===== src/rtl/axis_header_parser_if.sv =====
// AXI-Stream bundle shared by the header parser's input and payload output.
interface axis_if #(
   parameter int DATA_WIDTH = 16
) ();
   logic [DATA_WIDTH-1:0] tdata;
   logic                  tvalid;
   logic                  tready;
   logic                  tlast;

   modport master (output tdata, output tvalid, output tlast, input tready);
   modport slave  (input tdata, input tvalid, input tlast, output tready);
endinterface


===== src/rtl/axis_header_parser.sv =====
// Strips and decodes a 6-word stream header, forwards the payload with a regenerated tlast.
// Optional packet statistics counters are built when AXIS_HDR_PARSER_STATS_EN is defined.
//
// state  | meaning
// S_HDR  | collecting header words 0..5 (hdr_idx selects the word)
// S_PAY  | zero-latency payload pass-through, counting beats against hdr_length
// S_DROP | discarding beats of a malformed packet until its tlast
module axis_header_parser #(
   parameter int          DATA_WIDTH = 16,
   parameter logic [15:0] MAGIC      = 16'hA55A
) (
   input  logic        aclk,
   input  logic        aresetn,
   axis_if.slave       s_axis,
   axis_if.master      m_axis,
   output logic [7:0]  hdr_instruction,
   output logic [4:0]  hdr_bram_start,
   output logic [4:0]  hdr_bram_end,
   output logic [15:0] hdr_addr_start,
   output logic [15:0] hdr_length,
   output logic        hdr_valid,
   output logic        pkt_done,
   output logic        err_magic,
   output logic        err_short,
   output logic        err_long,
   output logic        busy,
   output logic [15:0] pkt_ok_count,
   output logic [15:0] pkt_err_count
);

   localparam logic [1:0] S_HDR  = 2'd0;
   localparam logic [1:0] S_PAY  = 2'd1;
   localparam logic [1:0] S_DROP = 2'd2;

   logic [DATA_WIDTH-1:0] s_data;
   logic                  s_ready, m_valid, m_last, accept, last_beat;
   logic                  set_magic, set_short, set_long, hdr_load;

   logic [1:0]  state_q, state_d;
   logic [2:0]  hdr_idx_q, hdr_idx_d;
   logic [15:0] cnt_q, cnt_d;
   logic [7:0]  sh_instr_q, sh_instr_d;
   logic [4:0]  sh_bstart_q, sh_bstart_d;
   logic [4:0]  sh_bend_q, sh_bend_d;
   logic [15:0] sh_addr_q, sh_addr_d;
   logic [7:0]  hdr_instruction_q, hdr_instruction_d;
   logic [4:0]  hdr_bram_start_q, hdr_bram_start_d;
   logic [4:0]  hdr_bram_end_q, hdr_bram_end_d;
   logic [15:0] hdr_addr_start_q, hdr_addr_start_d;
   logic [15:0] hdr_length_q, hdr_length_d;
   logic        hdr_valid_q, hdr_valid_d;
   logic        pkt_done_q, pkt_done_d;
   logic        err_magic_q, err_magic_d;
   logic        err_short_q, err_short_d;
   logic        err_long_q, err_long_d;

   assign s_data    = s_axis.tdata;
   assign accept    = s_axis.tvalid && s_ready;
   assign last_beat = (cnt_q == (hdr_length_q - 16'd1));

   always_comb begin
      state_d           = state_q;
      hdr_idx_d         = hdr_idx_q;
      cnt_d             = cnt_q;
      sh_instr_d        = sh_instr_q;
      sh_bstart_d       = sh_bstart_q;
      sh_bend_d         = sh_bend_q;
      sh_addr_d         = sh_addr_q;
      hdr_valid_d       = 1'b0;
      pkt_done_d        = 1'b0;
      set_magic         = 1'b0;
      set_short         = 1'b0;
      set_long          = 1'b0;
      hdr_load          = 1'b0;
      s_ready           = 1'b0;
      m_valid           = 1'b0;
      m_last            = 1'b0;
      case (state_q)
         S_HDR: begin
            s_ready = 1'b1;
            if (accept) begin
               if (hdr_idx_q == 3'd0) begin
                  if (s_data[15:0] != MAGIC) begin
                     set_magic = 1'b1;
                     if (s_axis.tlast) pkt_done_d = 1'b1;
                     else              state_d    = S_DROP;
                  end else if (s_axis.tlast) begin
                     set_short  = 1'b1;
                     pkt_done_d = 1'b1;
                  end else begin
                     hdr_idx_d = 3'd1;
                  end
               end else if (hdr_idx_q == 3'd5) begin
                  hdr_load    = 1'b1;
                  hdr_valid_d = 1'b1;
                  hdr_idx_d   = 3'd0;
                  cnt_d       = 16'd0;
                  if (s_data[15:0] == 16'd0) begin
                     if (s_axis.tlast) pkt_done_d = 1'b1;
                     else begin
                        set_long = 1'b1;
                        state_d  = S_DROP;
                     end
                  end else if (s_axis.tlast) begin
                     set_short  = 1'b1;
                     pkt_done_d = 1'b1;
                  end else begin
                     state_d = S_PAY;
                  end
               end else begin
                  case (hdr_idx_q)
                     3'd1:    sh_instr_d  = s_data[7:0];
                     3'd2:    sh_bstart_d = s_data[4:0];
                     3'd3:    sh_bend_d   = s_data[4:0];
                     default: sh_addr_d   = s_data[15:0];
                  endcase
                  if (s_axis.tlast) begin
                     set_short  = 1'b1;
                     pkt_done_d = 1'b1;
                     hdr_idx_d  = 3'd0;
                  end else begin
                     hdr_idx_d = hdr_idx_q + 3'd1;
                  end
               end
            end
         end
         S_PAY: begin
            m_valid = s_axis.tvalid;
            s_ready = m_axis.tready;
            m_last  = last_beat || s_axis.tlast;
            if (accept) begin
               if (last_beat) begin
                  if (s_axis.tlast) begin
                     pkt_done_d = 1'b1;
                     state_d    = S_HDR;
                  end else begin
                     set_long = 1'b1;
                     state_d  = S_DROP;
                  end
               end else if (s_axis.tlast) begin
                  set_short  = 1'b1;
                  pkt_done_d = 1'b1;
                  state_d    = S_HDR;
               end else begin
                  cnt_d = cnt_q + 16'd1;
               end
            end
         end
         S_DROP: begin
            s_ready = 1'b1;
            if (accept && s_axis.tlast) begin
               pkt_done_d = 1'b1;
               state_d    = S_HDR;
            end
         end
         default: state_d = S_HDR;
      endcase
   end

   // A new full header clears the sticky flags; errors found on that same beat still win.
   always_comb begin
      hdr_instruction_d = hdr_load ? sh_instr_q     : hdr_instruction_q;
      hdr_bram_start_d  = hdr_load ? sh_bstart_q    : hdr_bram_start_q;
      hdr_bram_end_d    = hdr_load ? sh_bend_q      : hdr_bram_end_q;
      hdr_addr_start_d  = hdr_load ? sh_addr_q      : hdr_addr_start_q;
      hdr_length_d      = hdr_load ? s_data[15:0]   : hdr_length_q;
      err_magic_d       = (err_magic_q && !hdr_load) || set_magic;
      err_short_d       = (err_short_q && !hdr_load) || set_short;
      err_long_d        = (err_long_q  && !hdr_load) || set_long;
   end

   always_ff @(posedge aclk) begin
      if (!aresetn) begin
         state_q           <= S_HDR;
         hdr_idx_q         <= 3'd0;
         cnt_q             <= 16'd0;
         sh_instr_q        <= 8'd0;
         sh_bstart_q       <= 5'd0;
         sh_bend_q         <= 5'd0;
         sh_addr_q         <= 16'd0;
         hdr_instruction_q <= 8'd0;
         hdr_bram_start_q  <= 5'd0;
         hdr_bram_end_q    <= 5'd0;
         hdr_addr_start_q  <= 16'd0;
         hdr_length_q      <= 16'd0;
         hdr_valid_q       <= 1'b0;
         pkt_done_q        <= 1'b0;
         err_magic_q       <= 1'b0;
         err_short_q       <= 1'b0;
         err_long_q        <= 1'b0;
      end else begin
         state_q           <= state_d;
         hdr_idx_q         <= hdr_idx_d;
         cnt_q             <= cnt_d;
         sh_instr_q        <= sh_instr_d;
         sh_bstart_q       <= sh_bstart_d;
         sh_bend_q         <= sh_bend_d;
         sh_addr_q         <= sh_addr_d;
         hdr_instruction_q <= hdr_instruction_d;
         hdr_bram_start_q  <= hdr_bram_start_d;
         hdr_bram_end_q    <= hdr_bram_end_d;
         hdr_addr_start_q  <= hdr_addr_start_d;
         hdr_length_q      <= hdr_length_d;
         hdr_valid_q       <= hdr_valid_d;
         pkt_done_q        <= pkt_done_d;
         err_magic_q       <= err_magic_d;
         err_short_q       <= err_short_d;
         err_long_q        <= err_long_d;
      end
   end

`ifdef AXIS_HDR_PARSER_STATS_EN
   logic [15:0] pkt_ok_count_q, pkt_ok_count_d;
   logic [15:0] pkt_err_count_q, pkt_err_count_d;
   logic        pkt_bad;

   // S_DROP is only ever entered because of an error, so it marks the packet bad.
   always_comb begin
      pkt_bad         = set_magic || set_short || set_long || (state_q == S_DROP);
      pkt_ok_count_d  = pkt_ok_count_q;
      pkt_err_count_d = pkt_err_count_q;
      if (pkt_done_d && !pkt_bad && (pkt_ok_count_q != 16'hFFFF))
         pkt_ok_count_d = pkt_ok_count_q + 16'd1;
      if (pkt_done_d && pkt_bad && (pkt_err_count_q != 16'hFFFF))
         pkt_err_count_d = pkt_err_count_q + 16'd1;
   end

   always_ff @(posedge aclk) begin
      if (!aresetn) begin
         pkt_ok_count_q  <= 16'd0;
         pkt_err_count_q <= 16'd0;
      end else begin
         pkt_ok_count_q  <= pkt_ok_count_d;
         pkt_err_count_q <= pkt_err_count_d;
      end
   end

   assign pkt_ok_count  = pkt_ok_count_q;
   assign pkt_err_count = pkt_err_count_q;
`else
   assign pkt_ok_count  = 16'd0;
   assign pkt_err_count = 16'd0;
`endif

   assign s_axis.tready   = s_ready && aresetn;
   assign m_axis.tvalid   = m_valid && aresetn;
   assign m_axis.tlast    = m_last && aresetn;
   assign m_axis.tdata    = s_data;
   assign hdr_instruction = hdr_instruction_q;
   assign hdr_bram_start  = hdr_bram_start_q;
   assign hdr_bram_end    = hdr_bram_end_q;
   assign hdr_addr_start  = hdr_addr_start_q;
   assign hdr_length      = hdr_length_q;
   assign hdr_valid       = hdr_valid_q;
   assign pkt_done        = pkt_done_q;
   assign err_magic       = err_magic_q;
   assign err_short       = err_short_q;
   assign err_long        = err_long_q;
   assign busy            = (state_q != S_HDR) || (hdr_idx_q != 3'd0);

endmodule

===== src/flat_wrapper.sv =====
// flat-port wrapper written by rule: the top's interface ports become plain ports
module axis_header_parser_flat 
#(
   parameter int          DATA_WIDTH = 16,
   parameter logic [15:0] MAGIC      = 16'hA55A
)
  (aclk, aresetn, hdr_instruction, hdr_bram_start, hdr_bram_end, hdr_addr_start, hdr_length, hdr_valid, pkt_done, err_magic, err_short, err_long, busy, pkt_ok_count, pkt_err_count, s_axis_tdata, s_axis_tvalid, s_axis_tlast, s_axis_tready, m_axis_tdata, m_axis_tvalid, m_axis_tlast, m_axis_tready);
  axis_if #(.DATA_WIDTH(DATA_WIDTH)) s_axis_i ();
  axis_if #(.DATA_WIDTH(DATA_WIDTH)) m_axis_i ();
  input  logic aclk;
  input  logic aresetn;
  output logic [7:0] hdr_instruction;
  output logic [4:0] hdr_bram_start;
  output logic [4:0] hdr_bram_end;
  output logic [15:0] hdr_addr_start;
  output logic [15:0] hdr_length;
  output logic hdr_valid;
  output logic pkt_done;
  output logic err_magic;
  output logic err_short;
  output logic err_long;
  output logic busy;
  output logic [15:0] pkt_ok_count;
  output logic [15:0] pkt_err_count;
  input wire logic [$bits(s_axis_i.tdata)-1:0] s_axis_tdata;
  input wire logic [$bits(s_axis_i.tvalid)-1:0] s_axis_tvalid;
  input wire logic [$bits(s_axis_i.tlast)-1:0] s_axis_tlast;
  output wire logic [$bits(s_axis_i.tready)-1:0] s_axis_tready;
  output wire logic [$bits(m_axis_i.tdata)-1:0] m_axis_tdata;
  output wire logic [$bits(m_axis_i.tvalid)-1:0] m_axis_tvalid;
  output wire logic [$bits(m_axis_i.tlast)-1:0] m_axis_tlast;
  input wire logic [$bits(m_axis_i.tready)-1:0] m_axis_tready;
  assign s_axis_i.tdata = s_axis_tdata;
  assign s_axis_i.tvalid = s_axis_tvalid;
  assign s_axis_i.tlast = s_axis_tlast;
  assign s_axis_tready = s_axis_i.tready;
  assign m_axis_tdata = m_axis_i.tdata;
  assign m_axis_tvalid = m_axis_i.tvalid;
  assign m_axis_tlast = m_axis_i.tlast;
  assign m_axis_i.tready = m_axis_tready;
  axis_header_parser #(.DATA_WIDTH(DATA_WIDTH), .MAGIC(MAGIC)) u_core (.aclk(aclk), .aresetn(aresetn), .s_axis(s_axis_i), .m_axis(m_axis_i), .hdr_instruction(hdr_instruction), .hdr_bram_start(hdr_bram_start), .hdr_bram_end(hdr_bram_end), .hdr_addr_start(hdr_addr_start), .hdr_length(hdr_length), .hdr_valid(hdr_valid), .pkt_done(pkt_done), .err_magic(err_magic), .err_short(err_short), .err_long(err_long), .busy(busy), .pkt_ok_count(pkt_ok_count), .pkt_err_count(pkt_err_count));
endmodule

===== config.mk =====
export PLATFORM = ihp-sg13g2
export DESIGN_NAME = axis_header_parser_flat
export DESIGN_NICKNAME = d
export VERILOG_FILES = /design/src/rtl/axis_header_parser_if.sv /design/src/rtl/axis_header_parser.sv /design/src/flat_wrapper.sv
export SDC_FILE = /design/constraint.sdc
export NUM_CORES = 1
export LEC_CHECK = 0
export BUFFER_PORTS_ARGS = -buffer_cell sg13g2_buf_2
export CAP_MARGIN = 10
export CORE_UTILIZATION = 51
export DETAILED_ROUTE_END_ITERATION = 12
export HOLD_SLACK_MARGIN = 0.03
export PLACE_DENSITY = 0.8
export SLEW_MARGIN = 20
export SYNTH_ARGS = -nofsm -noshare
export SYNTH_HDL_FRONTEND = slang
export SYNTH_SLANG_ARGS = --single-unit

===== constraint.sdc =====
create_clock -name aclk -period 1.53 [get_ports aclk]
set_input_delay 0.306 -clock aclk [delete_from_list [all_inputs] [get_ports aclk]]
set_output_delay 0.306 -clock aclk [all_outputs]
set_load 0.05 [all_outputs]

===== ihp-sg13g2_excerpts/config.mk =====
# Some lines of ihp-sg13g2/config.mk
# A value set with ?= is a default, which the design's own settings replace.
export DONT_USE_CELLS += \
sg13g2_lgcp_1 \
sg13g2_sighold \
sg13g2_slgcp_1 \
sg13g2_dfrbp_2
export CORE_MARGIN ?= 17.5
export PLACE_DENSITY ?= 0.65
export MIN_ROUTING_LAYER    ?= Metal2
export MAX_ROUTING_LAYER    ?= Metal5

===== ihp-sg13g2_excerpts/tech.lef =====
# Some lines of ihp-sg13g2/lef/sg13g2_tech.lef
LAYER Metal2
  TYPE ROUTING ;
  DIRECTION VERTICAL ;
  PITCH 0.48 ;
  WIDTH 0.20 ;
END Metal2
LAYER Metal3
  TYPE ROUTING ;
  DIRECTION HORIZONTAL ;
  PITCH 0.42 ;
  WIDTH 0.20 ;
END Metal3
LAYER Metal4
  TYPE ROUTING ;
  DIRECTION VERTICAL ;
  PITCH 0.48 ;
  WIDTH 0.20 ;
END Metal4
LAYER Metal5
  TYPE ROUTING ;
  DIRECTION HORIZONTAL ;
  PITCH 0.42 ;
  WIDTH 0.20 ;
END Metal5
# Some lines of ihp-sg13g2/lef/sg13g2_stdcell.lef
SITE CoreSite
  CLASS CORE ;
  SIZE 0.48 BY 3.78 ;
END CoreSite

===== ihp-sg13g2_excerpts/setRC.tcl =====
# Some lines of ihp-sg13g2/setRC.tcl
# Resistance in kohm and capacitance in pF, per um of wire. Final timing uses extracted values instead.
set_layer_rc -layer Metal2 -resistance 2.53519E-03 -capacitance 1.69121E-04
set_layer_rc -layer Metal3 -resistance 1.54329E-03 -capacitance 1.82832E-04
set_layer_rc -layer Metal4 -resistance 6.31424E-04 -capacitance 1.66454E-04
set_layer_rc -layer Metal5 -resistance 6.84051E-04 -capacitance 8.57431E-05
set_wire_rc -signal -resistance 2.07259E-03 -capacitance 1.73072E-04
set_wire_rc -clock -resistance 2.48603E-03 -capacitance 1.44812E-04

===== ihp-sg13g2_excerpts/cells.lib =====
/* Excerpt of the cell library that the flow read, with its values unchanged. It holds, for a
   selection of cell families, the type with the most total area after synthesis (run 1). Some cells
   of the worst setup path after synthesis (run 1) are included. Some of that path's arcs have their
   delay table, in full. Further tables are examples, with their first few index points only. Other
   cells, attributes and tables are omitted. */
/* ihp-sg13g2/lib/sg13g2_stdcell_typ_1p20V_25C.lib */
library (sg13g2_stdcell_typ_1p20V_25C) {
  delay_model : table_lookup;
  capacitive_load_unit (1,pf);
  leakage_power_unit : "1pW";
  time_unit : "1ns";
  voltage_unit : "1V";
  nom_temperature : 25;
  nom_voltage : 1.2;
  operating_conditions (sg13g2_stdcell_typ_1p20V_25C) {
    process : 1;
    temperature : 25;
    voltage : 1.2;
  }
  lu_table_template (TIMING_DELAY_7x7ds1) {
    variable_1 : input_net_transition;
    variable_2 : total_output_net_capacitance;
  }
  power_lut_template (passive_POWER_7x1ds1) {
    variable_1 : input_transition_time;
  }
  cell (sg13g2_and2_1) {
    area : 9.072;
    cell_leakage_power : 137.61;
    pin (X) {
      direction : "output";
      function : "(A*B)";
      max_capacitance : 0.3;
    }
    pin (A) {
      direction : "input";
      capacitance : 0.00254256;
      rise_capacitance : 0.00254437;
      fall_capacitance : 0.00254074;
    }
    pin (B) {
      direction : "input";
      capacitance : 0.00253612;
      rise_capacitance : 0.0025895;
      fall_capacitance : 0.00248274;
    }
  }
  cell (sg13g2_buf_1) {
    area : 7.2576;
    cell_leakage_power : 110.317;
    pin (X) {
      direction : "output";
      function : "A";
      max_capacitance : 0.3;
    }
    pin (A) {
      direction : "input";
      capacitance : 0.00226339;
      rise_capacitance : 0.00229273;
      fall_capacitance : 0.00223405;
    }
  }
  cell (sg13g2_dfrbpq_1) {
    area : 48.9888;
    cell_leakage_power : 510.516;
    pin (Q) {
      direction : "output";
      function : "IQ";
      max_capacitance : 0.3;
    }
    pin (CLK) {
      direction : "input";
      capacitance : 0.00276968;
      rise_capacitance : 0.00296935;
      fall_capacitance : 0.00253673;
      internal_power () {
        rise_power (passive_POWER_7x1ds1) {
          index_1 ("0.0186, 0.0966, 0.174");
          values ( \
            "0.0110468, 0.0106605, 0.0106869" \
          );
        }
      }
    }
    pin (D) {
      direction : "input";
      capacitance : 0.00141962;
      rise_capacitance : 0.00140953;
      fall_capacitance : 0.00142972;
    }
    pin (RESET_B) {
      direction : "input";
      capacitance : 0.00508666;
      rise_capacitance : 0.00509659;
      fall_capacitance : 0.00507838;
    }
    ff (IQ,IQN) {
      clear : "RESET_B'";
      clocked_on : "CLK";
      next_state : "D";
    }
  }
  cell (sg13g2_mux2_1) {
    area : 18.144;
    cell_leakage_power : 246.339;
    pin (X) {
      direction : "output";
      function : "(!S*A0)+(S*A1)";
      max_capacitance : 0.3;
    }
    pin (A0) {
      direction : "input";
      capacitance : 0.00278055;
      rise_capacitance : 0.00282301;
      fall_capacitance : 0.00273808;
    }
    pin (A1) {
      direction : "input";
      capacitance : 0.00288461;
      rise_capacitance : 0.0029269;
      fall_capacitance : 0.00284232;
    }
    pin (S) {
      direction : "input";
      capacitance : 0.00505031;
      rise_capacitance : 0.00509659;
      fall_capacitance : 0.00500403;
    }
  }
  cell (sg13g2_nor4_1) {
    area : 10.8864;
    pin (Y) {
      direction : "output";
      function : "!(A+B+C+D)";
      max_capacitance : 0.3;
      timing () {
        related_pin : "D";
        timing_sense : negative_unate;
        timing_type : combinational;
        cell_rise (TIMING_DELAY_7x7ds1) {
          index_1 ("0.0186, 0.0966, 0.174, 0.3294, 0.6408, 1.263, 2.5074");
          index_2 ("0.001, 0.0234, 0.039, 0.0648, 0.108, 0.18, 0.3");
          values ( \
            "0.0712824, 0.340684, 0.524092, 0.827121, 1.33399, 2.17858, 3.58569", \
            "0.0957404, 0.36616, 0.550425, 0.854404, 1.36177, 2.2068, 3.61504", \
            "0.114737, 0.393262, 0.577371, 0.881373, 1.38924, 2.23396, 3.64324", \
            "0.142229, 0.450934, 0.636209, 0.939482, 1.44672, 2.29249, 3.70033", \
            "0.181979, 0.553765, 0.752806, 1.06226, 1.56895, 2.41377, 3.82111", \
            "0.239627, 0.705366, 0.941185, 1.28362, 1.81035, 2.65385, 4.05714", \
            "0.326447, 0.919395, 1.21411, 1.62979, 2.23262, 3.13332, 4.55137" \
          );
        }
      }
    }
    pin (A) {
      direction : "input";
      capacitance : 0.00298675;
      rise_capacitance : 0.0029524;
      fall_capacitance : 0.00302109;
    }
    pin (B) {
      direction : "input";
      capacitance : 0.003003;
      rise_capacitance : 0.00299387;
      fall_capacitance : 0.00301212;
    }
    pin (C) {
      direction : "input";
      capacitance : 0.00297233;
      rise_capacitance : 0.00298617;
      fall_capacitance : 0.00295848;
    }
    pin (D) {
      direction : "input";
      capacitance : 0.00283259;
      rise_capacitance : 0.00292446;
      fall_capacitance : 0.00274073;
    }
  }
  cell (sg13g2_or4_1) {
    area : 14.5152;
    pin (X) {
      direction : "output";
      function : "(A+B+C+D)";
      max_capacitance : 0.3;
      timing () {
        related_pin : "B";
        timing_sense : positive_unate;
        timing_type : combinational;
        cell_fall (TIMING_DELAY_7x7ds1) {
          index_1 ("0.0186, 0.0966, 0.174, 0.3294, 0.6408, 1.263, 2.5074");
          index_2 ("0.001, 0.0234, 0.039, 0.0648, 0.108, 0.18, 0.3");
          values ( \
            "0.181325, 0.268258, 0.309495, 0.371542, 0.469797, 0.630878, 0.897487", \
            "0.207851, 0.294941, 0.336359, 0.39829, 0.496781, 0.65741, 0.924235", \
            "0.227657, 0.315357, 0.35701, 0.419156, 0.517663, 0.678368, 0.945088", \
            "0.258387, 0.349032, 0.391333, 0.45422, 0.553224, 0.714335, 0.981001", \
            "0.302247, 0.398725, 0.442148, 0.507058, 0.606433, 0.768389, 1.03559", \
            "0.357029, 0.466293, 0.512459, 0.57855, 0.680087, 0.842298, 1.10993", \
            "0.432133, 0.563084, 0.615348, 0.686853, 0.790873, 0.955316, 1.22272" \
          );
        }
      }
    }
    pin (A) {
      direction : "input";
      capacitance : 0.00258785;
      rise_capacitance : 0.00260102;
      fall_capacitance : 0.00257468;
    }
    pin (B) {
      direction : "input";
      capacitance : 0.00249715;
      rise_capacitance : 0.00253225;
      fall_capacitance : 0.00246206;
    }
    pin (C) {
      direction : "input";
      capacitance : 0.00246439;
      rise_capacitance : 0.00251537;
      fall_capacitance : 0.00241342;
    }
    pin (D) {
      direction : "input";
      capacitance : 0.00238229;
      rise_capacitance : 0.00248657;
      fall_capacitance : 0.00227801;
    }
  }
}

# After elaboration in Yosys (flattened, before gate mapping)
# Cells that the tools add are included.
[op_classes]
n_addsub = 3
n_mul = 0
div_mod_pow = 0
n_lt_le_gt_ge = 0
n_eq_ne = 21
n_shift = 0
muxes = 56
n_bitwise = 3
n_reduce_logical = 30
[ops]
columns = ["op", "n"]
rows = [
  ["two-way mux 16 bit", 6],
  ["case mux 16 bit (2 select lines)", 1],
  ["two-way mux 1 bit", 27],
  ["two-way mux 2 bit", 12],
  ["AND reduction 5 bit", 4],
  ["adder 16 x 1 -> 16 bit, second input constant", 1],
  ["== test 16 bit", 1],
  ["zero test 16 bit", 1],
  ["!= test 16 bit, second input constant", 1],
  ["subtractor 16 x 1 -> 16 bit, second input constant", 1],
  ["two-way mux 3 bit", 5],
  ["AND reduction 7 bit", 2],
  ["!= test 2 bit, second input constant", 5],
  ["logical AND 1 bit", 8],
  ["!= test 2 x 1 -> 1 bit, second input constant", 4],
  ["case mux 1 bit (2 select lines)", 4],
  ["== test 3 x 2 -> 1 bit, second input constant", 2],
  ["case mux 2 bit (3 select lines)", 1],
  ["logical OR 1 bit", 5],
  ["!= test 4 x 2 -> 1 bit, second input constant", 1],
  ["AND reduction 4 bit", 1],
  ["nonzero test 2 bit", 2],
  ["OR reduction 2 bit", 2],
  ["adder 3 x 1 -> 3 bit, second input constant", 1],
  ["13 further kinds", 15],
]
[word_totals]
ff_bits = 110
latch_bits = 0
mem_bits_rw = 0
romBits = 0
input_bits = 21
output_inout_bits = 107
elab_cells = 130
n_memories = 0

# Logic depth before layout (Yosys ltp)
# Gate-level depths: netlist (run 1).
[depth]
ltp_word = 9
depth_mapped = 11
ltp_nobuf = 8

# Worst setup path before layout (run 1)
# OpenSTA, ideal clock, no wires.
[synth_path]
path_kind = "register to output"
startpoint = "register u_core.hdr_length_q[1] (netlist: u_core.hdr_length[1])"
endpoint = "output port m_axis_tlast"
arrival_time_ns = 1.739
required_ns = 1.224
slack_ns = -0.515
path_stages_with_launch = 10
n_path_buf = 3
cell_sequence = "dfrbpq_1 > or3_1 > buf_1 > or4_1 > xnor2_1 > nor4_1 > nand4_1 > buf_8 > buf_8 > a21oi_1"
[synth_between]
elab_chain_cells = 5
[synth_rtl]
columns = ["element", "line_no", "source"]
rows = [
  ["start, declared", "axis_header_parser.sv:50", "logic [15:0] hdr_length_q, hdr_length_d;"],
  ["start signal, assigned", "axis_header_parser.sv:203", "hdr_length_q <= hdr_length_d;"],
  ["subtractor 16 x 1 -> 16 bit", "axis_header_parser.sv:59", "assign last_beat = (cnt_q == (hdr_length_q - 16'd1));"],
  ["== test 16 bit", "axis_header_parser.sv:59", ""],
  ["logical OR 1 bit", "axis_header_parser.sv:130", "m_last = last_beat || s_axis.tlast;"],
  ["two-way mux 1 bit", "axis_header_parser.sv:78", "case (state_q)"],
  ["logical AND 1 bit", "axis_header_parser.sv:247", "assign m_axis.tlast = m_last && aresetn;"],
  ["end, declared", "flat_wrapper.sv:31", "output wire logic [$bits(m_axis_i.tlast)-1:0] m_axis_tlast;"],
]
# No other way between the ends.

# Worst setup path after layout (run 1)
[layout_path]
startpoint = "register u_core.hdr_length_q[7] (netlist: u_core.hdr_length[7])"
endpoint = "output port m_axis_tlast"
# The elaborated chain is that of the path after synthesis.

# Cells and area after synthesis (run 1), for the excerpt's cell types
[synth_cells_by_type]
columns = ["lib_cell", "n", "total_area_um2"]
rows = [
  ["dfrbpq_1", 110, 5388.8],
  ["mux2_1", 72, 1306.4],
  ["and2_1", 78, 707.6],
  ["buf_1", 83, 602.4],
  ["nor4_1", 6, 65.3],
  ["or4_1", 3, 43.5],
  ["other types (28)", 306, 2962.6],
  ["total", 658, 11076.6],
]

# Cell delays on the worst setup path before layout (run 1)
# OpenSTA, ideal clock, no wires.
[synth_path_start]
path_kind = "register to output"
launch_clk_at_ns = 0.0000
[synth_path_arcs]
columns = ["lib_cell", "pins", "edge_in_out", "input_slew_ns", "fanout", "output_load_pF", "cell_delay_ns"]
rows = [
  ["dfrbpq_1", "CLK -> Q", "rise -> fall", 0.0000, 7, 0.0718, 0.3072],
  ["or3_1", "B -> X", "fall -> fall", 0.2228, 1, 0.0022, 0.1915],
  ["buf_1", "A -> X", "fall -> fall", 0.0359, 6, 0.0211, 0.1098],
  ["or4_1", "B -> X", "fall -> fall", 0.0733, 1, 0.0056, 0.2178],
  ["xnor2_1", "A -> Y", "fall -> fall", 0.0513, 1, 0.0027, 0.0936],
  ["nor4_1", "D -> Y", "fall -> rise", 0.0400, 1, 0.0031, 0.1037],
  ["nand4_1", "C -> Y", "rise -> fall", 0.1172, 1, 0.0084, 0.1707],
  ["buf_8", "A -> X", "fall -> fall", 0.1336, 6, 0.0277, 0.1217],
  ["buf_8", "A -> X", "fall -> fall", 0.0302, 10, 0.0296, 0.0786],
  ["a21oi_1", "A2 -> Y", "fall -> rise", 0.0270, 1, 0.0500, 0.3441],
]
[synth_capture]
arrival_time_ns = 1.7389
required_ns = 1.2240
slack_ns = -0.5149

==> results.ini, run 1 <==
[synthesis]
synth_compound_area_share_pct = 6.96
ys_warn_count = 1
synth_top_area_share_pct = 48.7
synth_top_area_cell = dfrbpq_1
ys_seq_area_share_pct = 48.7
synth_comb_area_leader = simple AND/OR/NAND/NOR gates
syn_avg_cell_area_sq_um = 16.8
synthDistinctLibCells = 34
ys.flop_type = dfrbpq_1
synth-simple-area-share_pct = 22.8
syn_inst = 658
synth_xor_area_share_pct = 1.83
netlist_area_sq_um = 11100
yosys-top-cells-area = dfrbpq_1 (49%), mux2_1 (12%), and2_1 (6.4%), buf_1 (5.4%), a21oi_1 (3.2%)
synth.area.mux_share_pct = 11.8
synth_seq_cells = 110

[sta]
tns_ns = -5.91
holdWs_ns = 0.255
finalCritPeriodShare_pct = 128
setup_slack_ns = -0.432
period_minus_slack_ns = 1.96
drv_slew = 0
drv_fanout = 1
grt_setup_unrepaired = yes
worst_pin_slew_ns = 0.268
max_freq_ghz = 0.510
skew_ns = 0.00453
setup_viol = 21
max_slew_margin_pct = 89.3
finalHoldViolCount = 0

[power]
comb_power_share_pct = 4.4
cellPowerDensity_nw_per_um2 = 472
irDropWorstVdd_v = 0.0348
pwr-share-clk_pct = 37.3
p_sw_share_pct = 16.2
p_int_mw = 5.62
leakagePower_nw = 522
total_power_mw = 6.70
switchingPower_mw = 1.08
power_frac_seq_pct = 58.3

[placement]
dpl-instance-area_sq_um = 13100
dp_hpwl_mm = 18.9
gp_congestion = 0.542
dp_slack_ns = -0.171
io_buffers = 95
placed_cells = 903

[route]
vias_per_cell = 5.49
drtAntennaViolNets = 0
routed_wl_mm = 23.6
drtPass1Iterations = 5
metal3_length_mm = 9.68
wl_metal2_mm = 12.8
vias = 5180
drc = 0
wl_per_cell_um = 25.0
wl_metal4_mm = 1.15
drtIter0Drc = 333

[clocking]
numCtsBuffers = 17
root_buffer = buf_8
cts.htree.levels = 4
cts_tree = built
hold_buffers = 0
path_clk_slew_ns = 0.03
cts_max_path_buffers = 2
clk_latency_ns = 0.30
cts_sinks = 110

[finish]
finish.instance_area_sq_um = 14200
final_layout_size_suffix_gt1_share_pct = 18.3
area_growth_pct = 28.1
final_core_util_pct = 67.3
stdcell_count = 944
fillers = 1014
finalNetCount = 952
layout_common_cells = buf_2 (111), tiehi (110), dfrbpq_1 (102)
mostFrequentLayoutCell = buf_2
antennaDiodeCount = 0

[critical_path]
critPathTopFamily = buffers and inverters
critPathRequiredTime_ns = 1.22
reg2reg_slack_ns = -0.34
rr_worst_depth = 15
setup.worst_path.class = flop to primary output
path_cells = buf_2, buf_1, xnor2_1, and2_1, nand4_1, a22oi_1, nand4_1, buf_4, a21oi_2, buf_8
path_common_cell = nand4_1
crit_arrival_ns = 1.66
worst_path_largest_cell_delay_ns = 0.19
critPathBufInv = 4
path_max_fanout = 4
worstSetupEndpointType = primary output
timing.rr.start = u_core.hdr_length[4]
r2r-end = u_core.cnt_q[12]
crit_slowest_cell = dfrbpq_2
startpoint_type = flop

[job]
drv_cap = 0

[floorplan]
taps = 0
die_x_um = 182
placementRows = 38
start_util_pct = 52.5
pin_count = 128
die_h_um = 182
coreArea_sq_um = 21100
die-area_sq_um = 33300

[worst_hold_path]
min_path_cells = 3
hold_class = input port to flop
min_to = u_core.sh_bend_q[3]
holdCritStartpoint = s_axis_tdata[3]

[global_route]
grt_overflow = 0
grt_pass1_wl_mm = 36.8
gr-usage-all-layers_pct = 9.71
antenna_found_initial = 0
grt_pass1_vias = 5337
grt_max_degree = 17

[outcome]
outcome = finished, violations left
violations = fanout limit, setup timing

## cell type report
cell class | count | area [sq um] | share of cell area (%)
multi-input combinational | 435 | 4880 | 34.4
timing repair buffer | 210 | 1950 | 13.7
clock buffer | 30 | 844 | 5.94
tie | 142 | 1030 | 7.26
clock inverter | 2 | 10.9 | 0.0767
sequential | 110 | 5400 | 38.1
inverter | 15 | 81.6 | 0.575
## power by group through the flow
| stage | registers, mW | logic, mW | clock network [mW] |
|---|---|---|---|
| floorplan | 3.94 | 0.217 | 0 |
| global placement | 3.94 | 0.280 | 0 |
| detailed placement | 3.94 | 0.282 | 0 |
| CTS | 3.90 | 0.284 | 2.54 |
| global route | 3.90 | 0.319 | 2.65 |
| finish | 3.90 | 0.294 | 2.50 |
## synthesized netlist by cell type (5+ instances only)
| master | count |
|---|---|
| dfrbpq_1 | 110 |
| nor3_1 | 13 |
| xnor2_1 | 10 |
| a221oi_1 | 5 |
| a22oi_1 | 9 |
| a21oi_1 | 39 |
| nor2b_1 | 14 |
| or2_1 | 5 |
| or3_1 | 8 |
| nor4_1 | 6 |
| nand3b_1 | 5 |
| and2_1 | 78 |
| buf_1 | 83 |
| mux2_1 | 72 |
| nand4_1 | 17 |
| nand3_1 | 21 |
| o21ai_1 | 16 |
| nand2_1 | 42 |
| a21o_1 | 8 |
| buf_2 | 8 |
| nand2b_1 | 29 |
| nor2_1 | 20 |
| inv_1 | 15 |
## flip-flops by register name (all words and copies together), names as in the netlist, 5 cells and up
register,count
u_core.sh_bstart_q,5
u_core.hdr_addr_start,16
u_core.cnt_q,16
u_core.sh_instr_q,8
u_core.hdr_length,16
u_core.hdr_bram_end,5
u_core.sh_addr_q,16
u_core.hdr_instruction,8
u_core.sh_bend_q,5
u_core.hdr_bram_start,5
## routing by layer
layer / vias to the layer above / share of wire [%] / GRT usage, %
Metal2: 2281 / 54 / 26.2
Metal1: 2694 / - / -
Metal4: 4 / 4.9 / 0.230
Metal3: 201 / 41 / 13.9
Metal5: - / 0.085 / 0
## worst max-delay path by stage
stage | from | end | cells past startpoint
detailed placement | u_core.hdr_length[3] | u_core.cnt_q[7] | 10
global route | u_core.hdr_length[4] | m_axis_tlast | 9
CTS | u_core.hdr_length[4] | m_axis_tlast | 9
global placement | u_core.hdr_length[3] | m_axis_tlast | 8
floorplan | u_core.hdr_length[1] | m_axis_tlast | 9
finish | u_core.hdr_length[7] | m_axis_tlast | 10
## what timing repair did
action	CTS	global route
gates resized for setup	13	16
gates cloned	0	0
pin swaps	6	15
endpoints found under the setup margin	22	60
setup buffers	7	3
## tightest hold or removal path, delay by kind of cell
kind            cells  cell delay (ns)
compound gates      1             0.05
buf+inv             1             0.11
simple gates        1             0.05
## cell families after synthesis
group | Yosys count
and+or+nand+nor | 272
buffers and inverters | 111
DFF | 110
AOI/OAI and AO/OA | 77
muxes | 72
xor gates and xnor gates | 14
other | 2
No activity file was read; power rests on OpenSTA's default activity.
==> run 2: changes to the inputs <==
- TNS_END_PERCENT: unset -> 50
==> results.ini, run 2 (synthesis results as in run 1) <==
[power]
pwr-share-clk_pct = 37.3  ; about the same
p_int_mw = 5.61  ; was 5.62 mW
cellPowerDensity_nw_per_um2 = 475  ; was 472 nW/um^2
p_sw_share_pct = 16.1  ; was 16.2%
leakagePower_nw = 526  ; was 522 nW
comb_power_share_pct = 4.4  ; about the same
power_frac_seq_pct = 58.3  ; about the same
switchingPower_mw = 1.07  ; was 1.08 mW
irDropWorstVdd_v = 0.0131  ; was 0.0348 V

[global_route]
grt_overflow = 0  ; unchanged
grt_pass1_vias = 5298  ; was 5337
grt_max_degree = 17  ; unchanged
gr-usage-all-layers_pct = 9.44  ; was 9.71%
grt_pass1_wl_mm = 36.0  ; was 36.8 mm
antenna_found_initial = 0  ; unchanged

[sta]
skew_ns = 0.00357  ; was 0.00453 ns
finalCritPeriodShare_pct = 126  ; was 128%
grt_setup_unrepaired = yes  ; unchanged
period_minus_slack_ns = 1.93  ; was 1.96 ns
max_freq_ghz = 0.517  ; was 0.510 GHz
setup_slack_ns = -0.403  ; was -0.432 ns
drv_fanout = 1  ; unchanged
drv_slew = 0  ; unchanged
setup_viol = 21  ; unchanged
finalHoldViolCount = 0  ; unchanged
worst_pin_slew_ns = 0.252  ; was 0.268 ns
max_slew_margin_pct = 90.0  ; was 89.3%

[clocking]
cts_sinks = 110  ; unchanged
path_clk_slew_ns = 0.03  ; about the same
cts.htree.levels = 4  ; unchanged
cts_tree = built  ; unchanged
numCtsBuffers = 17  ; unchanged
cts_max_path_buffers = 2  ; unchanged
root_buffer = buf_8  ; unchanged
clk_latency_ns = 0.30  ; about the same
hold_buffers = 0  ; unchanged

[floorplan]
die-area_sq_um = 33300  ; unchanged
die_h_um = 182  ; unchanged
coreArea_sq_um = 21100  ; unchanged
placementRows = 38  ; unchanged
pin_count = 128  ; unchanged
start_util_pct = 52.5  ; unchanged
taps = 0  ; unchanged
die_x_um = 182  ; unchanged

[route]
wl_per_cell_um = 24.6  ; was 25.0 um
drc = 0  ; unchanged
drtAntennaViolNets = 0  ; unchanged
vias_per_cell = 5.54  ; was 5.49
wl_metal4_um = 881  ; was 1.15 mm
drtPass1Iterations = 4  ; was 5
vias = 5262  ; was 5180
metal3_length_mm = 9.74  ; was 9.68 mm
wl_metal2_mm = 12.8  ; about the same
routed_wl_mm = 23.4  ; was 23.6 mm
drtIter0Drc = 298  ; was 333

[finish]
final_layout_size_suffix_gt1_share_pct = 16.5  ; was 18.3%
area_growth_pct = 27.1  ; was 28.1%
layout_common_cells = buf_1 (111), buf_2 (111), tiehi (110)  ; was buf_2 (111), tiehi (110), dfrbpq_1 (102)
finish.instance_area_sq_um = 14100  ; was 14200 sq um
antennaDiodeCount = 0  ; unchanged
final_core_util_pct = 66.7  ; was 67.3%
stdcell_count = 950  ; was 944
finalNetCount = 958  ; was 952
fillers = 1012  ; was 1014

[placement]
dp_hpwl_mm = 18.4  ; was 18.9 mm
dpl-instance-area_sq_um = 13100  ; about the same
io_buffers = 95  ; unchanged
placed_cells = 909  ; was 903
gp_congestion = 0.530  ; was 0.542

[outcome]
outcome = finished, violations left  ; unchanged
violations = fanout limit, setup timing  ; unchanged

[critical_path]
critPathRequiredTime_ns = 1.22  ; about the same
startpoint_type = flop  ; unchanged
crit_arrival_ns = 1.63  ; was 1.66 ns
timing.rr.start = u_core.hdr_length[6]  ; was u_core.hdr_length[4]
worst_path_largest_cell_delay_ns = 0.18  ; was 0.19 ns
path_max_fanout = 3  ; was 4
path_common_cell = nand4_1  ; unchanged
crit_slowest_cell = dfrbpq_2  ; unchanged
worstSetupEndpointType = primary output  ; unchanged
path_cells = nor4_2, buf_1, nand4_1, or3_1, a22oi_1, nand4_1, buf_2, a21oi_2, buf_8  ; was buf_2, buf_1, xnor2_1, and2_1, nand4_1, a22oi_1, nand4_1, buf_4, a21oi_2, buf_8
critPathLaunch = u_core.hdr_length[6]  ; was u_core.hdr_length[7]
setup.worst_path.class = flop to primary output  ; unchanged

[worst_hold_path]
holdCritStartpoint = s_axis_tlast  ; was s_axis_tdata[3]
hold_class = input port to flop  ; unchanged

[job]
drv_cap = 0  ; unchanged

==> run 2: cell types whose count changed in the layout (fill, tap and decap cells not counted) <==
cell      before  now
buf_1         94  111
buf_8         11    4
a21oi_1       31   35
a21oi_2        8    4
buf_4          8    4
dfrbpq_1     102  103
dfrbpq_2       8    7
nor2b_1       13   14
nor2b_2        1    0
nor4_1         6    5
nor4_2         2    3
==> run 2: worst paths after layout <==
check | depth (start not counted) | to | slack [ns]
min | 2 | u_core.pkt_done | 0.23
min reg2reg | 2 | u_core.err_short | 0.30
max reg2reg | 14 | u_core.cnt_q[8] | -0.28
max | 9 | m_axis_tlast | -0.40
==> run 2: worst max-delay path, delay by kind of cell, from the launching register on <==
kind / cells / cell delay (ns)
flops: 1 / 0.18
buf+inv: 3 / 0.35
compound gates: 2 / 0.16
simple gates: 4 / 0.65
==> run 2: routing by layer <==
metal   GRT usage (%)  share of wire, %
Metal3           13.9                42
Metal2           24.9                55
Metal5              0             0.030
Metal4          0.216               3.8
==> run 2: cell type report <==
class	count	area, sq um	share of cell area [%]
clock buffers	30	844	5.99
clock inverters	2	10.9	0.0773
inverters	15	81.6	0.580
multi-input cells	435	4860	34.5
flip-flops and latches	110	5400	38.4
tie cells	142	1030	7.32
repair buffers	216	1850	13.1
==> run 2: repair_timing <==
item	4_1_cts	5_1_grt
setup buffers	4	7
pin swaps	4	16
gates resized for setup	5	14
endpoints found under the setup margin	22	69
gates cloned	0	0
==> run 2: power by group through the flow <==
stage / clock (mW) / combinational (mW) / sequential [mW]
after global routing: 2.65 / 0.314 / 3.90
after global placement: 0 / 0.278 / 3.94
after CTS: 2.54 / 0.281 / 3.90
final: 2.49 / 0.292 / 3.90
after detailed placement: 0 / 0.280 / 3.94
after floorplan: 0 / 0.217 / 3.94
==> run 2: through the flow <==
step / setup WS (ns) / total power [mW] / hold slack [ns] / TNS [ns]
2_1_floorplan: -0.258 / 4.16 / 0.283 / -1.78
4_1_cts: -0.407 / 6.72 / 0.213 / -4.73
3_5_place_dp: -0.181 / 4.22 / 0.300 / -2.64
6_report: -0.403 / 6.69 / 0.234 / -4.68
3_3_place_gp: -0.133 / 4.22 / 0.289 / -1.30
5_1_grt: -0.531 / 6.86 / 0.208 / -7.26
==> run 3: changes to the inputs <==
- PLACE_DENSITY: 0.8 -> unset
- PLACE_DENSITY_LB_ADDON: unset -> 0.15
- SLEW_MARGIN: 20 -> unset
==> results.ini, run 3 (synthesis results as in run 1) <==
[sta]
drv_fanout = 1  ; unchanged
drv_slew = 0  ; unchanged
max_slew_margin_pct = 85.7  ; was 90.0%
period_minus_slack_ns = 1.97  ; was 1.93 ns
tns_ns = -7.53  ; was -4.68 ns
worst_pin_slew_ns = 0.359  ; was 0.252 ns
finalCritPeriodShare_pct = 129  ; was 126%
grt_setup_unrepaired = yes  ; unchanged
setup_viol = 21  ; unchanged
holdWs_ns = 0.248  ; was 0.234 ns
finalHoldViolCount = 0  ; unchanged
setup_slack_ns = -0.443  ; was -0.403 ns
skew_ns = 0.00346  ; was 0.00357 ns
max_freq_ghz = 0.507  ; was 0.517 GHz

[route]
wl_per_cell_um = 24.5  ; was 24.6 um
routed_wl_mm = 23.6  ; was 23.4 mm
drtAntennaViolNets = 0  ; unchanged
drtIter0Drc = 284  ; was 298
drc = 0  ; unchanged
wl_metal2_mm = 12.8  ; about the same
drtPass1Iterations = 5  ; was 4
vias_per_cell = 5.42  ; was 5.54
metal3_length_mm = 9.95  ; was 9.74 mm
vias = 5210  ; was 5262
wl_metal4_um = 788  ; was 881 um

[global_route]
grt_pass1_vias = 5313  ; was 5298
grt_pass1_wl_mm = 36.3  ; was 36.0 mm
grt_overflow = 0  ; unchanged
grt_max_degree = 17  ; unchanged
gr-usage-all-layers_pct = 9.59  ; was 9.44%
antenna_found_initial = 0  ; unchanged

[critical_path]
critPathLaunch = u_core.hdr_length[0]  ; was u_core.hdr_length[6]
critPathRequiredTime_ns = 1.22  ; about the same
critPathTopFamily = simple AND/OR/NAND/NOR gates  ; unchanged
setup.worst_path.class = flop to primary output  ; unchanged
timing.rr.start = u_core.hdr_length[0]  ; was u_core.hdr_length[6]
path_common_cell = buf_8  ; was nand4_1
startpoint_type = flop  ; unchanged
worstSetupEndpointType = primary output  ; unchanged
critPathBufInv = 2  ; was 3
reg2reg_slack_ns = -0.42  ; was -0.28 ns
path_max_fanout = 5  ; was 3
path_cells = nor3_2, and4_1, xnor2_1, a221oi_1, nand4_1, buf_8, a21oi_2, buf_8  ; was nor4_2, buf_1, nand4_1, or3_1, a22oi_1, nand4_1, buf_2, a21oi_2, buf_8
path_depth = 8  ; was 9
rr_worst_depth = 15  ; was 14
crit_slowest_cell = and4_1  ; was dfrbpq_2
crit_arrival_ns = 1.67  ; was 1.63 ns
worst_path_largest_cell_delay_ns = 0.23  ; was 0.18 ns

[floorplan]
die_h_um = 182  ; unchanged
placementRows = 38  ; unchanged
taps = 0  ; unchanged
start_util_pct = 52.5  ; unchanged
pin_count = 128  ; unchanged
die-area_sq_um = 33300  ; unchanged
coreArea_sq_um = 21100  ; unchanged
die_x_um = 182  ; unchanged

[power]
cellPowerDensity_nw_per_um2 = 469  ; was 475 nW/um^2
leakagePower_nw = 513  ; was 526 nW
p_int_mw = 5.61  ; about the same
pwr-share-clk_pct = 37.4  ; was 37.3%
power_frac_seq_pct = 58.2  ; was 58.3%
comb_power_share_pct = 4.4  ; about the same
p_sw_share_pct = 16.3  ; was 16.1%
total_power_mw = 6.70  ; was 6.69 mW
switchingPower_mw = 1.09  ; was 1.07 mW
irDropWorstVdd_v = 0.00713  ; was 0.0131 V

[outcome]
violations = fanout limit, setup timing  ; unchanged
outcome = finished, violations left  ; unchanged

[placement]
dp_hpwl_mm = 18.7  ; was 18.4 mm
io_buffers = 95  ; unchanged
gp_congestion = 0.538  ; was 0.530

[finish]
finalNetCount = 969  ; was 958
mostFrequentLayoutCell = buf_2
layout_common_cells = buf_2 (113), buf_1 (112), tiehi (110)  ; was buf_1 (111), buf_2 (111), tiehi (110)
area_growth_pct = 29.1  ; was 27.1%
final_layout_size_suffix_gt1_share_pct = 18.0  ; was 16.5%
antennaDiodeCount = 0  ; unchanged
fillers = 1026  ; was 1012

[clocking]
hold_buffers = 0  ; unchanged
cts_tree = built  ; unchanged
numCtsBuffers = 17  ; unchanged
root_buffer = buf_8  ; unchanged
cts.htree.levels = 4  ; unchanged
path_clk_slew_ns = 0.03  ; about the same
cts_sinks = 110  ; unchanged
cts_max_path_buffers = 2  ; unchanged
clk_latency_ns = 0.30  ; about the same

[worst_hold_path]
hold_class = input port to flop  ; unchanged
holdCritStartpoint = aresetn  ; was s_axis_tlast
min_path_cells = 3  ; was 2

[job]
drv_cap = 0  ; unchanged

-- run 3: cell count changes in the layout (fill, tap and decap cells not counted), moves of 2 or more --
cell	change
a21oi_1	-6
a21oi_2	+6
buf_8	+5
buf_4	+3
buf_2	+2
-- run 3: worst min-delay path, delay by kind of cell --
family | cells | cell delay (ns)
AOI/OAI and AO/OA | 1 | 0.06
and+or+nand+nor | 1 | 0.05
buffers and inverters | 1 | 0.09
-- run 3: repair_timing --
item	4_1_cts	5_1_grt
setup buffers	8	6
gates resized for setup	11	20
setup endpoints to repair	22	69
pin swaps	7	17
-- run 3: final timing paths --
check                      to
max              m_axis_tlast
min           u_core.err_long
max reg2reg  u_core.cnt_q[12]
min reg2reg  u_core.err_short
-- run 3: layer usage --
layer / part of all wire (%) / GRT usage (%) / vias to the layer above
Metal1: - / - / 2728
Metal2: 54 / 24.9 / 2364
Metal3: 42 / 14.4 / 118
Metal4: 3.3 / 0.311 / 0
Metal5: 0 / 0 / -
-- run 3: metrics by stage --
step	instance area (sq um)	std cells	setup WS (ns)	util [%]
after floorplan	12100	798	-0.258	-
after global placement	13200	917	-0.152	62.5
after detailed placement	13200	917	-0.191	62.5
after CTS	14200	957	-0.421	67.2
after global routing	14300	961	-0.574	67.8
final	14300	961	-0.443	67.8
-- run 3: area by class of cell --
cell class              count  area (sq um)  share of cell area (%)
repair buffers            227          2030                    14.2
multi-input cells         435          4900                    34.2
inverters                  15          81.6                   0.571
clock inverters             2          10.9                  0.0761
flip-flops and latches    110          5400                    37.8
clock buffers              30           844                    5.90
tie cells                 142          1030                    7.21
-- run 3: power by group through the flow --
stage                     sequential [mW]  combinational, mW  clock [mW]
after detailed placement             3.94              0.282           0
after global placement               3.94              0.280           0
after floorplan                      3.94              0.217           0
after CTS                            3.90              0.283        2.55
final                                3.90              0.293        2.51
after global routing                 3.90              0.316        2.67
